File: src/rtl/ddc_pkg.sv
// Shared definitions for the DDC input feeder: FSM encoding, default frame
// length, offset-binary conversion bit positions and the 64-bit beat layout.
package ddc_pkg;

  localparam int unsigned WORD_W        = 32;
  localparam int unsigned BEAT_W        = 64;
  localparam int unsigned WCNT_W        = 16;
  localparam int unsigned FCNT_W        = 16;
  localparam int unsigned FRAME_LEN_DEF = 512;
  localparam int unsigned CONV_BIT_LO   = 15;
  localparam int unsigned CONV_BIT_HI   = 31;

  typedef enum logic [1:0] {
    ST_IDLE = 2'd0,
    ST_LO   = 2'd1,
    ST_HI   = 2'd2
  } feed_state_e;

  // DMA beat: first word in the low half, second word in the high half
  typedef struct packed {
    logic [WORD_W-1:0] hi;
    logic [WORD_W-1:0] lo;
  } beat_t;

  // Offset-binary to two's-complement: flip the sign bit of each 16-bit half
  function automatic logic [WORD_W-1:0] conv(input logic [WORD_W-1:0] w,
                                             input logic              offset_bin);
    logic [WORD_W-1:0] r;
    r = w;
    if (offset_bin) begin
      r[CONV_BIT_LO] = ~w[CONV_BIT_LO];
      r[CONV_BIT_HI] = ~w[CONV_BIT_HI];
    end
    return r;
  endfunction

endpackage

File: src/rtl/ddc_axis_feeder_if.sv
// AXI-stream bundle used on both sides of the feeder.
//   tvalid/tdata/tlast : master -> slave
//   tready             : slave -> master
interface ddc_axis_feeder_if #(
  parameter int unsigned DATA_W = ddc_pkg::WORD_W
);
  logic              tvalid;
  logic              tready;
  logic [DATA_W-1:0] tdata;
  logic              tlast;

  modport master (output tvalid, output tdata, output tlast, input tready);
  modport slave  (input tvalid, input tdata, input tlast, output tready);
endinterface

File: src/rtl/ddc_axis_feeder.sv
// DDC input feeder: splits 64-bit DMA beats into two 32-bit output words,
// optionally converts offset-binary samples, regenerates output tlast every
// FRAME_LEN words and counts completed frames and framing errors.
// Ports:
//   rst_n, axis_clk   : async active-low reset, stream clock
//   enable            : run control (quasi-static)
//   fmt_offset_bin    : 1 = flip bits 15 and 31 of each output word
//   s_axis (slave)    : 64-bit DMA beats in; tready is combinational
//   m_axis (master)   : 32-bit words out; tvalid/tdata/tlast registered
//   frame_cnt         : completed output frames, wraps
//   err_cnt           : framing errors, saturating
//   busy              : a held beat is not yet fully emitted
module ddc_axis_feeder
  import ddc_pkg::*;
#(
  parameter int unsigned FRAME_LEN = FRAME_LEN_DEF,
  parameter int unsigned ERR_W     = 8
) (
  input  logic              rst_n,
  input  logic              axis_clk,
  input  logic              enable,
  input  logic              fmt_offset_bin,
  ddc_axis_feeder_if.slave  s_axis,
  ddc_axis_feeder_if.master m_axis,
  output logic [FCNT_W-1:0] frame_cnt,
  output logic [ERR_W-1:0]  err_cnt,
  output logic              busy
);

  localparam logic [WCNT_W-1:0] WCNT_LAST = WCNT_W'(FRAME_LEN - 1);

  feed_state_e       state_q, state_d;
  logic [WORD_W-1:0] hold_hi_q, hold_hi_d;
  logic              hold_last_q, hold_last_d;
  logic [WCNT_W-1:0] wcnt_q, wcnt_d;
  logic [FCNT_W-1:0] frame_cnt_q, frame_cnt_d;
  logic [ERR_W-1:0]  err_cnt_q, err_cnt_d;
  logic              m_tvalid_q, m_tvalid_d;
  logic [WORD_W-1:0] m_tdata_q, m_tdata_d;
  logic              m_tlast_q, m_tlast_d;
  logic              busy_q, busy_d;

  logic              s_ready_c;
  logic              s_hs;
  logic              m_hs;
  logic              err_inc;
  logic [WCNT_W-1:0] wcnt_adv;
  beat_t             beat_c;

  // Next-state, datapath and counter logic
  always_comb begin
    state_d     = state_q;
    hold_hi_d   = hold_hi_q;
    hold_last_d = hold_last_q;
    wcnt_d      = wcnt_q;
    frame_cnt_d = frame_cnt_q;
    err_cnt_d   = err_cnt_q;
    m_tvalid_d  = m_tvalid_q;
    m_tdata_d   = m_tdata_q;
    m_tlast_d   = m_tlast_q;
    s_ready_c   = 1'b0;
    err_inc     = 1'b0;
    beat_c      = beat_t'(s_axis.tdata);
    m_hs        = m_tvalid_q & m_axis.tready;
    // Word position after the current handshake; tlast always restarts the frame
    wcnt_adv    = m_tlast_q ? '0 : WCNT_W'(wcnt_q + 1'b1);

    case (state_q)
      ST_IDLE: s_ready_c = enable;
      ST_HI:   s_ready_c = enable & m_axis.tready;
      default: s_ready_c = 1'b0;
    endcase
    s_hs = s_ready_c & s_axis.tvalid;

    if (m_hs) begin
      wcnt_d = wcnt_adv;
      if (m_tlast_q) begin
        frame_cnt_d = FCNT_W'(frame_cnt_q + 1'b1);
      end
    end

    case (state_q)
      ST_IDLE: begin
        if (s_hs) begin
          hold_hi_d   = beat_c.hi;
          hold_last_d = s_axis.tlast;
          m_tvalid_d  = 1'b1;
          m_tdata_d   = conv(beat_c.lo, fmt_offset_bin);
          m_tlast_d   = (wcnt_d == WCNT_LAST);
          state_d     = ST_LO;
        end
      end
      ST_LO: begin
        if (m_hs) begin
          m_tdata_d = conv(hold_hi_q, fmt_offset_bin);
          m_tlast_d = hold_last_q | (wcnt_adv == WCNT_LAST);
          // Early DMA tlast, or frame end reached without DMA tlast
          err_inc   = hold_last_q ? (wcnt_adv != WCNT_LAST) : (wcnt_adv == WCNT_LAST);
          state_d   = ST_HI;
        end
      end
      ST_HI: begin
        if (m_hs) begin
          if (s_hs) begin
            hold_hi_d   = beat_c.hi;
            hold_last_d = s_axis.tlast;
            m_tdata_d   = conv(beat_c.lo, fmt_offset_bin);
            m_tlast_d   = (wcnt_d == WCNT_LAST);
            state_d     = ST_LO;
          end else begin
            m_tvalid_d = 1'b0;
            m_tlast_d  = 1'b0;
            state_d    = ST_IDLE;
          end
        end
      end
      default: state_d = ST_IDLE;
    endcase

    if (err_inc && (err_cnt_q != '1)) begin
      err_cnt_d = ERR_W'(err_cnt_q + 1'b1);
    end

    busy_d = (state_d != ST_IDLE);
  end

  // State and output registers
  always_ff @(posedge axis_clk or negedge rst_n) begin
    if (!rst_n) begin
      state_q     <= ST_IDLE;
      hold_hi_q   <= '0;
      hold_last_q <= 1'b0;
      wcnt_q      <= '0;
      frame_cnt_q <= '0;
      err_cnt_q   <= '0;
      m_tvalid_q  <= 1'b0;
      m_tdata_q   <= '0;
      m_tlast_q   <= 1'b0;
      busy_q      <= 1'b0;
    end else begin
      state_q     <= state_d;
      hold_hi_q   <= hold_hi_d;
      hold_last_q <= hold_last_d;
      wcnt_q      <= wcnt_d;
      frame_cnt_q <= frame_cnt_d;
      err_cnt_q   <= err_cnt_d;
      m_tvalid_q  <= m_tvalid_d;
      m_tdata_q   <= m_tdata_d;
      m_tlast_q   <= m_tlast_d;
      busy_q      <= busy_d;
    end
  end

  assign s_axis.tready = s_ready_c;
  assign m_axis.tvalid = m_tvalid_q;
  assign m_axis.tdata  = m_tdata_q;
  assign m_axis.tlast  = m_tlast_q;
  assign frame_cnt     = frame_cnt_q;
  assign err_cnt       = err_cnt_q;
  assign busy          = busy_q;

endmodule

File: src/flat_wrapper.sv
// flat-port wrapper written by rule: the top's interface ports become plain ports
module ddc_axis_feeder_flat import ddc_pkg::*;
#(
  parameter int unsigned FRAME_LEN = FRAME_LEN_DEF,
  parameter int unsigned ERR_W     = 8
)
  (rst_n, axis_clk, enable, fmt_offset_bin, frame_cnt, err_cnt, busy, s_axis_tvalid, s_axis_tdata, s_axis_tlast, s_axis_tready, m_axis_tvalid, m_axis_tdata, m_axis_tlast, m_axis_tready);
  ddc_axis_feeder_if #(.DATA_W(64)) s_axis_i ();
  ddc_axis_feeder_if #(.DATA_W(32)) m_axis_i ();
  input  logic rst_n;
  input  logic axis_clk;
  input  logic enable;
  input  logic fmt_offset_bin;
  output logic [FCNT_W-1:0] frame_cnt;
  output logic [ERR_W-1:0] err_cnt;
  output logic busy;
  input wire logic [$bits(s_axis_i.tvalid)-1:0] s_axis_tvalid;
  input wire logic [$bits(s_axis_i.tdata)-1:0] s_axis_tdata;
  input wire logic [$bits(s_axis_i.tlast)-1:0] s_axis_tlast;
  output wire logic [$bits(s_axis_i.tready)-1:0] s_axis_tready;
  output wire logic [$bits(m_axis_i.tvalid)-1:0] m_axis_tvalid;
  output wire logic [$bits(m_axis_i.tdata)-1:0] m_axis_tdata;
  output wire logic [$bits(m_axis_i.tlast)-1:0] m_axis_tlast;
  input wire logic [$bits(m_axis_i.tready)-1:0] m_axis_tready;
  assign s_axis_i.tvalid = s_axis_tvalid;
  assign s_axis_i.tdata = s_axis_tdata;
  assign s_axis_i.tlast = s_axis_tlast;
  assign s_axis_tready = s_axis_i.tready;
  assign m_axis_tvalid = m_axis_i.tvalid;
  assign m_axis_tdata = m_axis_i.tdata;
  assign m_axis_tlast = m_axis_i.tlast;
  assign m_axis_i.tready = m_axis_tready;
  ddc_axis_feeder #(.FRAME_LEN(FRAME_LEN), .ERR_W(ERR_W)) u_core (.rst_n(rst_n), .axis_clk(axis_clk), .enable(enable), .fmt_offset_bin(fmt_offset_bin), .s_axis(s_axis_i), .m_axis(m_axis_i), .frame_cnt(frame_cnt), .err_cnt(err_cnt), .busy(busy));
endmodule
File: config.mk
export PLATFORM = asap7
export DESIGN_NAME = ddc_axis_feeder_flat
export DESIGN_NICKNAME = d
export VERILOG_FILES = /design/src/rtl/ddc_pkg.sv /design/src/rtl/ddc_axis_feeder_if.sv /design/src/rtl/ddc_axis_feeder.sv /design/src/flat_wrapper.sv
export SDC_FILE = /design/constraint.sdc
export NUM_CORES = 1
export LEC_CHECK = 0
export BUFFER_PORTS_ARGS = -buffer_cell BUFx4_ASAP7_75t_R
export CAP_MARGIN = 5
export CORE_ASPECT_RATIO = 0.9
export CORE_MARGIN = 1
export CORE_UTILIZATION = 55
export CORNER = BC
export CTS_CLUSTER_SIZE = 8
export DETAILED_ROUTE_END_ITERATION = 10
export PLACE_DENSITY = 0.78
export SLEW_MARGIN = 20
export SYNTH_ARGS = -nofsm -noshare
export SYNTH_HDL_FRONTEND = slang
export SYNTH_SLANG_ARGS = --single-unit
File: constraint.sdc
# times in ps, capacitances in fF
create_clock -name axis_clk -period 320 [get_ports axis_clk]
set_clock_uncertainty 10 [all_clocks]
set_input_delay 48 -clock axis_clk [delete_from_list [all_inputs] [get_ports axis_clk]]
set_output_delay 48 -clock axis_clk [all_outputs]
set_load 1 [all_outputs]
==> impl_metrics.ini, run 1 <==
[run_status]
outcome = finished clean

[timing]
slew_headroom = 0.6316
grt_setup_unrepaired = false
fin_crit_sh = 0.9437
timing.fmax_mhz = 3311
drv_slew = 0
timing.final.crit_period_ps = 302.0
tns_ps = 0
tightest_slew_ps = 117.9
setup_ws_ps = 18.01
finalHoldViolCount = 0
finalSetupViolations = 0

[critical_path]
path_buf_inv = 0
crit_path_max_incr_delay_ps = 64
r2r_setup_slack_ps = 18
reg2regPathDepth = 7
critPathArrivalTime_ps = 330
crit_path_start = u_core.wcnt_q[0]
critPathRequiredTime_ps = 348
cp_cell_sequence = OR4x1 -> OR4x2 -> NAND3x1 -> AND4x1 -> AND5x1 -> OR3x1 -> XNOR2x2
reg2reg_from = u_core.wcnt_q[0]
r2r-end = u_core.err_cnt[0]
path_max_fanout = 8
slowest_stage = DFFASRHQNx1
end_kind = flop
critPathKind = flop to flop
startpoint_type = flop
critical_path.top_delay_family = simple AND/OR/NAND/NOR gates

[route]
drc = 0
via_per_inst = 6.653
firstDrtPassIters = 4
drt-initial-drc-count = 131
routed_wl_um = 1762
vias = 6207
avgRoutedWirePerCell_um = 1.889
ant_nets = 0

[clocking]
numCtsBuffers = 9
postCtsSetupBuffers = 0
cts_tree = done
htreeDepth = 3
cts_max_path_buffers = 2
clkTransAtPathRegs_ps = 25
clock_latency_ps = 51
numClockSinks = 110
cts-root-buf = BUFx4

[layout]
regArea_sq_um = 41.70
n_antenna_cell = 0
instances_no_fill = 933
nets = 913
synthToLayoutAreaGrowth_pct = 24.95
fin_area_sq_um = 107.9
layout-drive-gt1-share = 0.2668
multi_input_area_sq_um = 38.24
n_fill_cell = 831

[grt]
grt_pass1_wl_um = 2841
grt_start_max_net_pins = 69
track_usage = 0.1021
overflow = 0
grt_pass1_vias = 6014

[synth]
synth-warning-count = 1
avgSynthCellArea_sq_um = 0.1421
synth-seq-cells = 110
ys_seq_area_frac = 0.4828
netlist_area_sq_um = 86.37
yosys.area.top_type = DFFASRHQNx1
synth_top_area_share = 0.4828
synth.area.top_cells = DFFASRHQNx1 (48%), AO21x1 (11%), NOR2x1 (10%)
synthesis.instances = 608
yosys.cell_types.count = 35

[die]
die_w_um = 15.21
start_util = 0.5646
num_io_pins = 131
die_h_um = 13.89
core_area_sq_um = 153.0
die-area_sq_um = 211.2
num_rows = 43

[placed_design]
dp.cells = 906
pre_cts_ws_ps = 23.30
post_dp_cell_area_sq_um = 105.1
finalWeightedCongestion = 0.5683
portBuffers = 130
dp_hpwl_um = 1300

[power]
irDropWorstVdd_uv = 8752
power_leakage_nw = 50.89
p_per_area_nw_per_um2 = 22690
total_power_mw = 2.449

[hold_path]
whs_path_depth = 2
min_from = s_axis_tdata[59]
min_path_type = input port to flop
hold_end = u_core.hold_hi_q[27]

[job]
drv_cap = 0
==> power by group <==
part | leakage [nW] | switching (mW) | internal, mW
sequential | 12.4 | 0.207 | 0.766
clock | 1.45 | 0.180 | 0.118
combinational | 37.0 | 0.543 | 0.635
==> flip-flops by register name (all words and copies together) (netlist names) <==
name	flops
u_core.frame_cnt	16
u_core.hold_hi_q	32
u_core.hold_last_q	1
u_core.wcnt_q	16
u_core.err_cnt	8
u_core.m_axis.tvalid	1
u_core.state_q	2
u_core.m_axis.tdata	32
u_core.m_axis.tlast	1
u_core.busy	1
==> cells in the final DEF (no fill, tap or decap), types with 3 or more instances in the layout <==
cell,synthesis,routed
AND2x2,10,10
AND3x1,7,7
AND4x1,6,6
AO21x1,109,109
AOI211x1,3,3
AOI21x1,4,4
BUFx2,33,12
BUFx3,1,7
BUFx4,0,139
BUFx6f,4,4
DFFASRHQNx1,110,110
INVx1,77,77
INVx5,0,3
NAND2x1,14,13
NOR2x1,103,103
NOR3x1,3,3
OA211x2,4,4
OA21x2,12,12
OAI21x1,11,11
OR2x2,9,9
OR3x1,20,20
OR4x1,20,20
OR5x1,11,11
TIEHIx1,1,110
XNOR2x1,6,6
XNOR2x2,15,15
==> worst max-delay path by stage <==
stage,end,slack (ps),depth (start not counted)
after floorplan,u_core.err_cnt[0],40,9
after global placement,u_core.frame_cnt[12],27,8
after detailed placement,u_core.frame_cnt[12],23,8
after CTS,u_core.err_cnt[0],22,7
after global routing,u_core.err_cnt[6],15,7
final,u_core.err_cnt[0],18,7
==> cells in the mapped netlist (all sizes together) <==
| library cell | number |
|---|---|
| DFFASRHQN | 110 |
| AO21 | 109 |
| NOR2 | 103 |
| INV | 77 |
| BUF | 38 |
| OR4 | 21 |
| XNOR2 | 21 |
| OR3 | 20 |
| NAND2 | 14 |
| OA21 | 12 |
| OAI21 | 11 |
| OR5 | 11 |
| AND2 | 10 |
| OR2 | 9 |
| AND3 | 7 |
| AND4 | 6 |
| AOI21 | 4 |
| OA211 | 4 |
| AOI211 | 3 |
| NOR3 | 3 |
| AO221 | 2 |
| NAND3 | 2 |
| OA31 | 2 |
| XOR2 | 2 |
| AND5 | 1 |
| AO211 | 1 |
| AO22 | 1 |
| AO31 | 1 |
| AOI221 | 1 |
| AOI22 | 1 |
| TIEHI | 1 |
==> final cells by class <==
class / count / share of cell area
Sequential cell: 110 / 0.3864
Multi-Input combinational cell: 382 / 0.3544
Timing Repair Buffer: 152 / 0.1414
Tie cell: 110 / 0.04458
Inverter: 77 / 0.03121
Tap cell: 86 / 0.02324
Clock buffer: 12 / 0.01297
Clock inverter: 4 / 0.005809
==> timing repair <==
action | CTS | global route
hold buffers | 1 | 10
resized for setup | 0 | 0
hold endpoints to repair | 8 | 10
==> metrics by stage <==
step                      utilization  hold WS [ps]
after global placement         0.6870         32.35
after global routing           0.7055        0.1023
after detailed placement       0.6870         32.52
after floorplan                     -         21.10
after CTS                      0.7007        0.7390
final                          0.7055         2.455
==> layer usage <==
metal  wire length (um)  vias up  share of wire  global-route usage
M4                  179       77           0.10             0.03091
M6                    0        0              0                   0
M2                  628     3379           0.36              0.2312
M5                   76        0          0.043             0.03104
M3                  876      398           0.50              0.2086
M7                    0        -              0                   0
M1                    -     2353              -                   -
==> cell families (layout without fill, tap and decap cells) <==
logic type      after synthesis  in the layout  share of synthesized area
flops                       110            110                     0.4828
other cells                   1            110                  0.0005064
buf+inv                     115            245                    0.07461
simple gates                207            207                     0.2227
compound gates              152            152                     0.1757
xor+xnor                     23             23                    0.04372
No activity file was read; power rests on OpenSTA's default activity.
==> run 2, diff against run 1 <==
--- a/config.mk
+++ b/config.mk
@@ -5,15 +5,16 @@
 export SDC_FILE = /design/constraint.sdc
 export NUM_CORES = 1
 export LEC_CHECK = 0
+export ABC_AREA = 0
 export BUFFER_PORTS_ARGS = -buffer_cell BUFx4_ASAP7_75t_R
 export CAP_MARGIN = 5
 export CORE_ASPECT_RATIO = 0.9
 export CORE_MARGIN = 1
-export CORE_UTILIZATION = 55
+export CORE_UTILIZATION = 56
 export CORNER = BC
 export CTS_CLUSTER_SIZE = 8
 export DETAILED_ROUTE_END_ITERATION = 10
-export PLACE_DENSITY = 0.78
+export PLACE_DENSITY = 0.8
 export SLEW_MARGIN = 20
 export SYNTH_ARGS = -nofsm -noshare
 export SYNTH_HDL_FRONTEND = slang
==> run 2 against run 1 <==
Critical path depth unchanged. First-iteration DRC count down 6.9%. Sequential power down 0.5%. Global-route usage down 0.26 points. Design area up 0.78%. Via count up 0.31%. Routed wire length down 3.6%. Die area down 1.5%. Final cell count up 1.3%. Power up 1.1%. Non-clock buffer count up 12. Worst setup slack worse by 0.15 ps. Critical path type unchanged. Largest cell class unchanged. Largest power group unchanged. Highest routed layer unchanged.
==> impl_metrics.ini, run 2 (synthesized netlist as in run 1, its figures left out) <==
[run_status]
outcome = finished clean

[route]
vias = 6226
drt-initial-drc-count = 122
via_per_inst = 6.588
ant_nets = 0
avgRoutedWirePerCell_um = 1.798
routed_wl_um = 1699
drc = 0
firstDrtPassIters = 4

[die]
die_w_um = 15.09
num_io_pins = 131
die-area_sq_um = 208.0
die_h_um = 13.78
num_rows = 43
start_util = 0.5716
core_area_sq_um = 151.1

[critical_path]
critPathRequiredTime_ps = 348
slowest_stage = DFFASRHQNx1
critPathArrivalTime_ps = 330
critPathKind = flop to flop
critical_path.top_delay_family = simple AND/OR/NAND/NOR gates
path_buf_inv = 0
cp_cell_sequence = OR4x1 -> OR4x2 -> NAND3x1 -> AND4x1 -> AND5x1 -> OR3x1 -> XNOR2x2
crit_path_max_incr_delay_ps = 63
r2r-end = u_core.err_cnt[0]
reg2reg_from = u_core.wcnt_q[0]
r2r_setup_slack_ps = 18
path_max_fanout = 8
reg2regPathDepth = 7
startpoint_type = flop
end_kind = flop

[clocking]
numCtsBuffers = 9
cts_max_path_buffers = 2
htreeDepth = 3
cts_tree = done
clock_latency_ps = 52
cts-root-buf = BUFx4
clkTransAtPathRegs_ps = 22
numClockSinks = 110

[placed_design]
finalWeightedCongestion = 0.5737
pre_cts_ws_ps = 16.47
dp.cells = 909
portBuffers = 130
post_dp_cell_area_sq_um = 105.3
dp_hpwl_um = 1254

[grt]
grt_pass1_wl_um = 2712
grt_start_max_net_pins = 69
track_usage = 0.09943
overflow = 0
grt_pass1_vias = 5748

[timing]
fin_crit_sh = 0.9442
timing.fmax_mhz = 3310
tightest_slew_ps = 125.6
finalSetupViolations = 0
timing.final.crit_period_ps = 302.1
setup_ws_ps = 17.86
finalHoldWorstSlack_ps = 2.264
tns_ps = 0
finalHoldViolCount = 0
drv_slew = 0
slew_headroom = 0.6075
grt_setup_unrepaired = false

[layout]
layout-drive-gt1-share = 0.2771
n_antenna_cell = 0
mostFrequentLayoutCells = BUFx4 (139), DFFASRHQNx1 (110), TIEHIx1 (110), AO21x1 (109), NOR2x1 (103)
synthToLayoutAreaGrowth_pct = 25.93
fin_area_sq_um = 108.8
utilization = 0.7199
final_common_cell = BUFx4
instances_no_fill = 945
nets = 925

[power]
p_per_area_nw_per_um2 = 22750
total_power_mw = 2.475
seq_power_share = 0.391
intPower_mw = 1.550
swShare = 0.3737
p_sw_mw = 0.9247
power_frac_comb = 0.479
clockPowerShare = 0.130
power_leakage_nw = 51.62
irDropWorstVdd_uv = 9217

[job]
drv_cap = 0

[hold_path]
min_path_type = input port to asynchronous set/reset pin
## run 2: layer usage
metal | global-route usage | routed length (um) | vias up
M5 | 0.03814 | 84 | 0
M1 | - | - | 2376
M7 | 0 | 0 | -
M6 | 0 | 0 | 0
M4 | 0.03006 | 178 | 93
M2 | 0.2304 | 599 | 3339
M3 | 0.1926 | 837 | 418
## run 2: worst max path at each step
stage                     startpoint  cells after the start                    to  slack (ps)
floorplan           u_core.wcnt_q[0]                      9     u_core.err_cnt[0]          40
global route        u_core.wcnt_q[0]                      7     u_core.err_cnt[0]          14
global placement       m_axis_tready                      8  u_core.frame_cnt[12]          20
finish              u_core.wcnt_q[0]                      7     u_core.err_cnt[0]          18
CTS                 u_core.wcnt_q[0]                      7     u_core.err_cnt[0]          21
detailed placement     m_axis_tready                      8  u_core.frame_cnt[12]          16
## run 2: area by class of cell
class | count | area [sq um]
tie | 110 | 4.811
multi-input combinational | 382 | 38.24
inverter | 77 | 3.368
tap | 86 | 2.508
clock buffer | 12 | 1.618
sequential | 110 | 41.70
timing repair buffer | 164 | 16.13
fill | 822 | 42.33
clock inverter | 4 | 0.3937
## run 2: worst reg2reg max path, stage delays in order (launching register included)
cell and delay (ps):
DFFASRHQNx1 63, OR4x1 47, OR4x2 45, NAND3x1 18, AND4x1 23, AND5x1 40, OR3x1 21, XNOR2x2 22
## run 2: power groups by stage
stage	clock (mW)	combinational, mW	sequential [mW]
6_report	0.321	1.18	0.968
5_1_grt	0.337	1.24	0.983
4_1_cts	0.324	1.18	0.968
3_5_place_dp	0	1.17	0.982
3_3_place_gp	0	1.16	0.978
2_1_floorplan	0	0.914	0.945
## run 2: repair_timing
item                      4_1_cts  5_1_grt
resized for setup               0        0
hold endpoints to repair       11       19
hold buffers                    1       19
setup buffers                   0        0
==> run 3, diff against run 2 <==
--- a/config.mk
+++ b/config.mk
@@ -9,12 +9,12 @@
 export BUFFER_PORTS_ARGS = -buffer_cell BUFx4_ASAP7_75t_R
 export CAP_MARGIN = 5
 export CORE_ASPECT_RATIO = 0.9
-export CORE_MARGIN = 1
 export CORE_UTILIZATION = 56
 export CORNER = BC
 export CTS_CLUSTER_SIZE = 8
 export DETAILED_ROUTE_END_ITERATION = 10
 export PLACE_DENSITY = 0.8
+export REMOVE_ABC_BUFFERS = 1
 export SLEW_MARGIN = 20
 export SYNTH_ARGS = -nofsm -noshare
 export SYNTH_HDL_FRONTEND = slang
==> run 3 against run 2 <==
Hold slack better by 1.2 ps. Clock-buffer cell count unchanged. Largest power group unchanged. Largest cell class unchanged. Design area fell by 1.4%. Critical path depth stayed put. Power shrank 2.2%. Critical path type unchanged. Sequential cell count stayed put. First-iteration DRC count rose by 41%. Core utilization is 0.97 points lower. Clock power shrank 19%. Sequential share of layout area grew 0.53 points.
==> impl_metrics.ini, run 3 (synthesized netlist as in run 1, its figures left out) <==
[critical_path]
crit_path_start = u_core.wcnt_q[0]
cp_cell_sequence = OR4x1 -> OR4x2 -> NAND3x1 -> AND4x1 -> AND5x1 -> OR3x1 -> XNOR2x2
critPathRequiredTime_ps = 347
critPathKind = flop to flop
critPathArrivalTime_ps = 328
path_max_fanout = 8
reg2reg_from = u_core.wcnt_q[0]
startpoint_type = flop
slowest_stage = DFFASRHQNx1
crit_path_max_incr_delay_ps = 63
end_kind = flop

[grt]
grt_start_max_net_pins = 111
grt_pass1_wl_um = 2732
overflow = 0
track_usage = 0.09926
grt_pass1_vias = 5754

[route]
vias = 6216
drt-initial-drc-count = 172
routed_wl_um = 1685
drc = 0
firstDrtPassIters = 3
via_per_inst = 6.684
ant_nets = 0
avgRoutedWirePerCell_um = 1.812

[placed_design]
finalWeightedCongestion = 0.5707
post_dp_cell_area_sq_um = 105.4
pre_cts_ws_ps = 17.11
portBuffers = 130
dp_hpwl_um = 1261

[hold_path]
min_path_type = input port to flop
min_from = s_axis_tdata[40]

[layout]
synthToLayoutAreaGrowth_pct = 24.22
n_fill_cell = 769
regArea_sq_um = 41.70
layout-drive-gt1-share = 0.2642
fin_area_sq_um = 107.3
nets = 911
final_common_cell = BUFx4
mostFrequentLayoutCells = BUFx4 (139), DFFASRHQNx1 (110), TIEHIx1 (110), AO21x1 (109), NOR2x1 (103)
multi_input_area_sq_um = 38.24
n_antenna_cell = 0

[clocking]
htreeDepth = 3
cts_max_path_buffers = 2
clock_latency_ps = 51
numCtsBuffers = 9
cts_hold_buf = 0
cts_tree = done
cts-root-buf = BUFx4
numClockSinks = 110
cts_resized = 0
clkTransAtPathRegs_ps = 24
postCtsSetupBuffers = 0

[die]
core_area_sq_um = 151.1
die_h_um = 13.78
num_rows = 43
die-area_sq_um = 208.0
num_io_pins = 131
start_util = 0.5716
die_w_um = 15.09

[power]
power_leakage_nw = 50.57
p_per_area_nw_per_um2 = 22550
irDropWorstVdd_uv = 9297

[timing]
slew_headroom = 0.2673
setup_ws_ps = 18.58
timing.final.crit_period_ps = 301.4
fin_crit_sh = 0.9419
grt_setup_unrepaired = false
finalHoldViolCount = 0
drv_slew = 0
tns_ps = 0
finalSetupViolations = 0
timing.fmax_mhz = 3318
tightest_slew_ps = 234.5

[run_status]
outcome = finished clean

[job]
drv_cap = 0
-- run 3: changes by cell type in the layout (fill, tap and decap cells not counted), sizes merged --
| cell | delta |
|---|---|
| INV | -1 |
| BUF | -14 |
-- run 3: power by group --
part           internal [mW]  leakage [nW]  switching [mW]
registers              0.767          12.4           0.200
clock network         0.0956          1.10           0.164
logic                  0.646          37.1           0.547
-- run 3: through the flow --
stage	hold slack [ps]	util	cells	power, mW
4_1_cts	1.464	0.7077	925	2.423
3_5_place_dp	32.77	0.6979	910	2.169
6_report	3.454	0.7101	930	2.419
5_1_grt	0.6360	0.7101	930	2.507
3_3_place_gp	32.96	0.6979	910	2.152
2_1_floorplan	21.10	-	679	1.834
-- run 3: per-layer routing --
metal,track usage,up-vias,wire length (um)
M4,0.03349,90,194
M7,0,-,0
M2,0.2243,3335,587
M5,0.03185,0,79
M1,-,2349,-
M3,0.1987,442,824
M6,0,0,0
-- run 3: worst paths after layout --
path	endpoint	slack (ps)	cells after the start
min	u_core.hold_hi_q[8]	3	2
min reg2reg	u_core.err_cnt[7]	32	1
max reg2reg	u_core.err_cnt[0]	19	7
max	u_core.err_cnt[0]	19	7
min in group asynchronous	u_core.m_axis.tdata[6]	21	1
max in group asynchronous	u_core.wcnt_q[6]	226	1
-- run 3: area by class of cell --
cell class,count,area share
clock buffers,12,0.01155
clock inverters,3,0.002310
inverters,77,0.03139
multi-input cells,382,0.3564
flip-flops and latches,110,0.3886
well taps,86,0.02337
tie cells,110,0.04484
repair buffers,150,0.1415
-- run 3: critical path: cells and delay by family (launching register included) --
kind | cells | cell delay, ps
AND/OR/NAND/NOR | 6 | 191
flip-flops | 1 | 63
XOR/XNOR | 1 | 23
